**config.mk**
```make
export PLATFORM = asap7
export DESIGN_NAME = instr_fetch_unit
export DESIGN_NICKNAME = d
export VERILOG_FILES = /design/src/rtl/instr_fetch_unit.sv
export SDC_FILE = /design/constraint.sdc
export NUM_CORES = 1
export LEC_CHECK = 0
export ABC_AREA = 1
export BUFFER_PORTS_ARGS = -buffer_cell BUFx2_ASAP7_75t_R
export CORE_UTILIZATION = 40
export CORNER = TC
export DETAILED_ROUTE_END_ITERATION = 8
export PLACE_DENSITY_LB_ADDON = 0.1
export SETUP_SLACK_MARGIN = 20.0
export SKIP_CTS_REPAIR_TIMING = 1
export SYNTH_ARGS = -nofsm -noshare
export SYNTH_HDL_FRONTEND = slang
export SYNTH_SLANG_ARGS = --single-unit
```
**constraint.sdc**
```tcl
# times in ps, capacitances in fF
create_clock -name clk -period 345 [get_ports clk]
set_clock_uncertainty 5 [all_clocks]
set_input_delay 34.5 -clock clk [delete_from_list [all_inputs] [get_ports clk]]
set_output_delay 34.5 -clock clk [all_outputs]
set_load 2 [all_outputs]
```
**src/rtl/instr_fetch_unit.sv**
```systemverilog
// Program counter and instruction-fetch stage for the single-cycle RV32I core.
// Fetches the word at pc over a req/ready/rvalid handshake and holds it until the
// datapath acknowledges execution. It then advances to pc+4 or the branch target,
// or traps when the target is misaligned.
module instr_fetch_unit #(
   parameter logic [31:0] RESET_PC     = 32'h0000_0000,
   parameter logic [31:0] NOP_INSTR    = 32'h0000_0013,
   // reset value of the retired-instruction counter; left at zero in the core
   parameter logic [31:0] INSTRET_INIT = 32'h0000_0000
) (
   input  logic        clk,
   input  logic        rst_n,
   input  logic        pc_src,
   input  logic [31:0] imm_ext,
   input  logic        instr_ack,
   output logic        imem_req,
   output logic [31:0] imem_addr,
   input  logic        imem_ready,
   input  logic        imem_rvalid,
   input  logic [31:0] imem_rdata,
   output logic        instr_valid,
   output logic [31:0] instr,
   output logic [31:0] pc,
   output logic [31:0] pc_plus4,
   output logic        fetch_err,
   output logic [31:0] instret
);

   localparam int unsigned XLEN = 32;

   typedef enum logic [2:0] {
      S_IDLE = 3'd0,
      S_REQ  = 3'd1,
      S_WAIT = 3'd2,
      S_HOLD = 3'd3,
      S_ERR  = 3'd4
   } state_t;

   state_t            state_q, state_d;
   logic [XLEN-1:0]   pc_q, pc_d;
   logic [XLEN-1:0]   instr_q, instr_d;
   logic [XLEN-1:0]   instret_q, instret_d;
   logic              err_q, err_d;
   logic [XLEN-1:0]   next_pc;

   // State and datapath registers; reset abandons any in-flight fetch
   always_ff @(posedge clk or negedge rst_n) begin
      if (!rst_n) begin
         state_q   <= S_IDLE;
         pc_q      <= RESET_PC;
         instr_q   <= NOP_INSTR;
         instret_q <= INSTRET_INIT;
         err_q     <= 1'b0;
      end else begin
         state_q   <= state_d;
         pc_q      <= pc_d;
         instr_q   <= instr_d;
         instret_q <= instret_d;
         err_q     <= err_d;
      end
   end

   // Next-state logic: fetch handshake, hold, pc update and misalignment trap
   always_comb begin
      state_d   = state_q;
      pc_d      = pc_q;
      instr_d   = instr_q;
      instret_d = instret_q;
      err_d     = err_q;
      next_pc   = pc_src ? (pc_q + imm_ext) : (pc_q + XLEN'(4));

      case (state_q)
         S_IDLE: state_d = S_REQ;

         S_REQ: begin
            if (imem_ready) begin
               if (imem_rvalid) begin
                  instr_d = imem_rdata;
                  state_d = S_HOLD;
               end else begin
                  state_d = S_WAIT;
               end
            end
         end

         S_WAIT: begin
            if (imem_rvalid) begin
               instr_d = imem_rdata;
               state_d = S_HOLD;
            end
         end

         S_HOLD: begin
            if (instr_ack) begin
               instret_d = instret_q + XLEN'(1);
               instr_d   = NOP_INSTR;
               if (next_pc[1:0] != 2'b00) begin
                  err_d   = 1'b1;
                  state_d = S_ERR;
               end else begin
                  pc_d    = next_pc;
                  state_d = S_REQ;
               end
            end
         end

         S_ERR: state_d = S_ERR;

         default: state_d = S_IDLE;
      endcase
   end

   // Moore decodes of registered state
   assign imem_req    = (state_q == S_REQ);
   assign instr_valid = (state_q == S_HOLD);
   assign imem_addr   = pc_q;
   assign pc          = pc_q;
   assign instr       = instr_q;
   assign fetch_err   = err_q;
   assign instret     = instret_q;
   assign pc_plus4    = pc_q + XLEN'(4);

endmodule

```
Word level (Yosys, flattened, before mapping). Index checks and enable logic that the tools add are counted.

Output and inout bits: 163. Word-level logic and storage cells: 35. Input port bits: 70. Register bits: 100.

Reductions and logical operators: 8. Bitwise gates (word level): 1. Multiplexer cells: 11. Equal/unequal tests: 7. Add/subtract/negate cells: 3.

Operators with widths (number): 32-bit 2-to-1 mux (4); 32-bit one-hot mux with 3 select lines (1); 32-bit by 1-bit adder with 32-bit output, second input constant (1); 32-bit by 3-bit adder with 32-bit output, second input constant (1); 32-bit adder (1); 3-bit one-hot mux with 5 select lines (1); 3-bit 2-to-1 mux (4); 3-bit AND reduction (4); 3-bit by 2-bit == test with 1-bit output, second input constant (2); 2-bit != test, second input constant (2); 3-bit by 1-bit == test with 1-bit output, second input constant (1); 3-bit == test, second input constant (1); 3-bit zero test (1); 3-bit nonzero test (1); 2-bit by 1-bit != test with 1-bit output, second input constant (1); 2-bit AND reduction (1); 2-bit nonzero test (1); 1-bit 2-to-1 mux (1); 1-bit NOT (1).

Logic depth before layout (Yosys ltp).
Depth in word-level cells: 6. Mapped depth: 13. Depth with buffers taken out: 13.

Worst setup path after synthesis. No wires, ideal clock.

Path kind: reg-to-reg. Start: reg pc_q[1], in the netlist imem_addr[1]. End: reg pc_q[30], in the netlist imem_addr[30]. Slack: -28.6 ps. Setup time: 24.6 ps. Arrival time: 344.1 ps. Data required time: 315.4 ps. Buffers on the path: 1. Period minus slack after synthesis: 373.6 ps. Stages on the path, launching flop included: 10. Cells stage by stage: DFFASRHQNx1 INVx1 FAx1 OA211x2 NOR2x1 NOR2x2 INVx5 BUFx2 NAND2x1 OAI21x1.

Word-level cells in the longest chain between the ends: 5. Elaborated cells on any way between the ends: 6. Those cells by class: add/sub: 2; mux: 1; bitwise: 1; reduce/logical: 2.

Ends and longest elaborated chain: start, declared (RTL line 40) `logic [XLEN-1:0] pc_q, pc_d;`; start signal, assigned (RTL line 56) `pc_q <= pc_d;`; 32-bit by 3-bit adder with 32-bit output or 32-bit adder (tied branches) (RTL line 70) `next_pc = pc_src ? (pc_q + imm_ext) : (pc_q + XLEN'(4));`; 32-bit 2-to-1 mux (*) (RTL line 70); 2-bit nonzero test (RTL line 97) `if (next_pc[1:0] != 2'b00) begin`; 1-bit NOT (no line); 3-bit AND reduction (no line).

Every way passes the cells marked *; elsewhere a longest branch is shown, timed or not. A chain may end at the register's enable or synchronous reset.

Worst setup path after layout.
Start: reg pc_q[5], in the netlist imem_addr[5]. End: out pc_plus4[28].

Word-level cells in the longest chain between the ends: 1.

Ends and longest elaborated chain: 32-bit by 3-bit adder with 32-bit output (RTL line 121) `assign pc_plus4 = pc_q + XLEN'(4);`; end, declared (RTL line 24) `output logic [31:0] pc_plus4,`.

Every way passes these cells.

==> flow_summary.ini <==
[detailed_routing]
via_count = 10700
routed_length_on_m4_um = 275
detailedRoute.firstIterationViolations = 159
m2_length_mm = 1.46
detail_route.wirelength_mm = 3.44
route.antenna.remaining_nets = 0
drc = 0
drt_pre_antenna_iters = 3
detail_route.vias_per_cell = 6.45
routed_wire_length_per_instance_um = 2.06
route.m3.wl_mm = 1.60

[placed_design]
dp_slack_ps = 4.04
inst_count_dp = 1532
hpwl_mm = 2.65
numPortBuffers = 232
place.gp.congestion = 0.578

[worst_hold_path]
holdPathStages = 3
min-delay-path-class = primary input to flop

[critical_path]
worst_ep_required_time_ps = 306
crit_path_start_kind = flop
critical_path_arrival_ps = 364
endpoint_kind = output port
worst-path-max-fanout = 6
timing.critical_path.cells = NOR2x1 > NAND2x2 > NOR3x2 > NAND3x2 > NOR2x2 > BUFx3 > AOI21x1 > AOI21x1 > BUFx3
cp_num_buf_inv = 2
timing.reg2reg.worst_path_depth = 11
critical-path-slowest-cell = DFFASRHQNx1
cpPeakStageDelay_ps = 78
crit_type = flop to output port
path_depth = 9
cpLargestDelayFamily = simple AND/OR/NAND/NOR gates

[global_routing]
most_crowded_layer_after_global_routing = M2
wire_length_of_the_first_global_routing_pass_mm = 4.98
first_global_vias = 9438
use_m2_pct = 24.6
grt_usage_pct = 9.78
grt_max_degree = 44
groute.layer.m4.usage_pct = 2.71
globalRoute.totalOverflow = 0
grt_use_m3_pct = 18.2

[sta]
postLayoutSetupSlackWorst_ps = -59.0
worst-slew-pin-transition_ps = 157
grt_setup_unrepaired = true
clock.fmax_mhz = 2480
max_slew_margin_pct = 50.8
setup_viol = 25
timing.final.crit_period_ps = 404
hold_viol_final = 0
finalCritPeriodShare_pct = 117
drv_slew = 0

[synth]
syn_avg_cell_area_um2 = 0.122
netlist.top_cell.by_area = DFFASRHQNx1
dominantRegCellSynth = DFFASRHQNx1
leading_cell_types_by_total_area_after_synthesis = DFFASRHQNx1, XOR2x2, NOR2x1
synth.lib_cells_used.distinct = 45
synthCells = 1062
yosysSeqAreaShare_pct = 29.3
yosysWarningCount = 1
postSynth.asyncResetShare_pct = 100
synthesis.area_um2 = 129
synth.top_cell.area_share_pct = 29.3
ys_ff_latch = 100

[outcome]
violations = negative setup slack
outcome = finished, violations left

[layout]
num_antenna_cells = 0
fill_cell_instance_count_of_the_final_layout = 1807
fin_cells = 1665
drive_gt1_share_pct = 42.1
final_core_util_pct = 54.1
final_cell_mix = BUFx2, INVx1, NOR2x1, BUFx3
mostFrequentLayoutCell = BUFx2
num-nets-final = 1599
syn2layout_area_growth_pct = 33.4

[clock_tree]
cts.clk_slew.worst_paths_ps = 36
insertion_delay_ps = 72
tritoncts_clock_tree = done
ctsRootBufferMaster = BUFx4
htree_num_levels = 3
cts_buffer_depth = 2
cts_sinks = 100
cts_inserted_buffers = 9

[die]
die_height_um = 20.0
design.die.area_um2 = 399
start_util_pct = 40.5
ioPinCount = 233
floorplan.core_area_um2 = 319
chipWidth_um = 20.0
placement_rows = 66

[job]
drv_cap = 0

[pwr]
clock_power_share_pct = 7.0
p_int_w = 0.00151
p_sw_share_pct = 49.0
vdd_drop_max_mv = 4.10
seq_pwr_share_pct = 18.6
pd_cells_nw_per_um2 = 17200
total_leakage_power_nw = 143
power_frac_comb_pct = 74.3
netSwitchingPower_w = 0.00146
## final timing paths
check | endpoint | start | slack, ps
worst max-delay path | pc_plus4[28] | imem_addr[5]$_DFFE_PN0P_ | -59
worst min-delay path | instret[30]$_DFFE_PN0P_ | instr_ack | 1
worst max register to register | imem_addr[30]$_DFFE_PN0P_ | imem_addr[5]$_DFFE_PN0P_ | -7
worst min register to register | instret[20]$_DFFE_PN0P_ | instret[20]$_DFFE_PN0P_ | 57
max in group asynchronous | instr[31]$_DFFE_PN0P_ | rst_n | 247
min in group asynchronous | instr[1]$_DFFE_PN1P_ | rst_n | 25
## kinds of logic after synthesis
kind of cell / share of synthesized area [%]
xor gates and xnor gates: 10.5
AOI/OAI and AO/OA: 23.4
buffers and inverters: 10.0
adders and majority gates: 0.259
DFF: 29.3
other: 0.0338
and+or+nand+nor: 26.5
## metrics by stage
step                area, um^2  hold slack [ps]  power, W  setup TNS [ps]
floorplan                  135             2.83   0.00211               0
global placement           157             47.2   0.00260               0
detailed placement         157             48.1   0.00260               0
CTS                        159            -34.4   0.00281           -1078
global route               173           0.0579   0.00310           -1375
finish                     173             1.33   0.00297            -952
## power by group through the flow
stage	Combinational (W)	Sequential (W)	Clock (W)
after floorplan	0.00155	0.000565	0
after global placement	0.00203	0.000569	0
after detailed placement	0.00203	0.000570	0
after CTS	0.00204	0.000558	0.000214
after global routing	0.00231	0.000561	0.000223
final	0.00221	0.000554	0.000209
## Yosys cell counts (2+ instances only)
cell and count:
INVx1 164, NOR2x1 120, NAND2x1 112, DFFASRHQNx1 100, OAI21x1 88, AOI21x1 86, XOR2x2 75, AO21x1 58
AND3x1 54, BUFx2 51, AND2x2 25, OA21x2 24, NAND3x1 15, INVx2 12, XNOR2x2 10, AND4x1 8
OAI22x1 7, AO22x1 6, NAND2x2 5, NOR3x1 4, BUFx3 3, NOR2x2 3, OR3x1 3, AND4x2 2
AND5x1 2, BUFx4f 2, INVx3 2, NAND3x2 2, OA211x2 2, OR4x1 2
## tightest hold or removal path, stage by stage
cell	delay, ps
BUFx2	18
NAND2x2	28
OAI21x1	13
## per-layer routing
metal | vias up | share of wire (%)
M7 | - | 0
M6 | 0 | 0
M5 | 0 | 3.0
M4 | 136 | 8.0
M3 | 540 | 46
M2 | 5886 | 43
M1 | 4177 | -
## layout make-up
cell class | count | area (um^2) | share of cell area [%]
tie | 100 | 4.37 | 2.53
multi-input combinational | 721 | 80.7 | 46.7
timing repair buffer | 415 | 35.1 | 20.3
tap | 132 | 3.85 | 2.23
timing repair inverter | 1 | 0.117 | 0.0675
clock buffer | 9 | 0.919 | 0.532
sequential | 100 | 37.9 | 21.9
inverter | 180 | 8.34 | 4.83
clock inverter | 7 | 1.40 | 0.810
## sequential cells by signal (all words and copies together) (netlist names)
| name | count |
|---|---|
| fetch_err | 1 |
| instret | 32 |
| state_q | 3 |
| imem_addr | 32 |
| instr | 32 |
(Power assumes the default switching activity.)
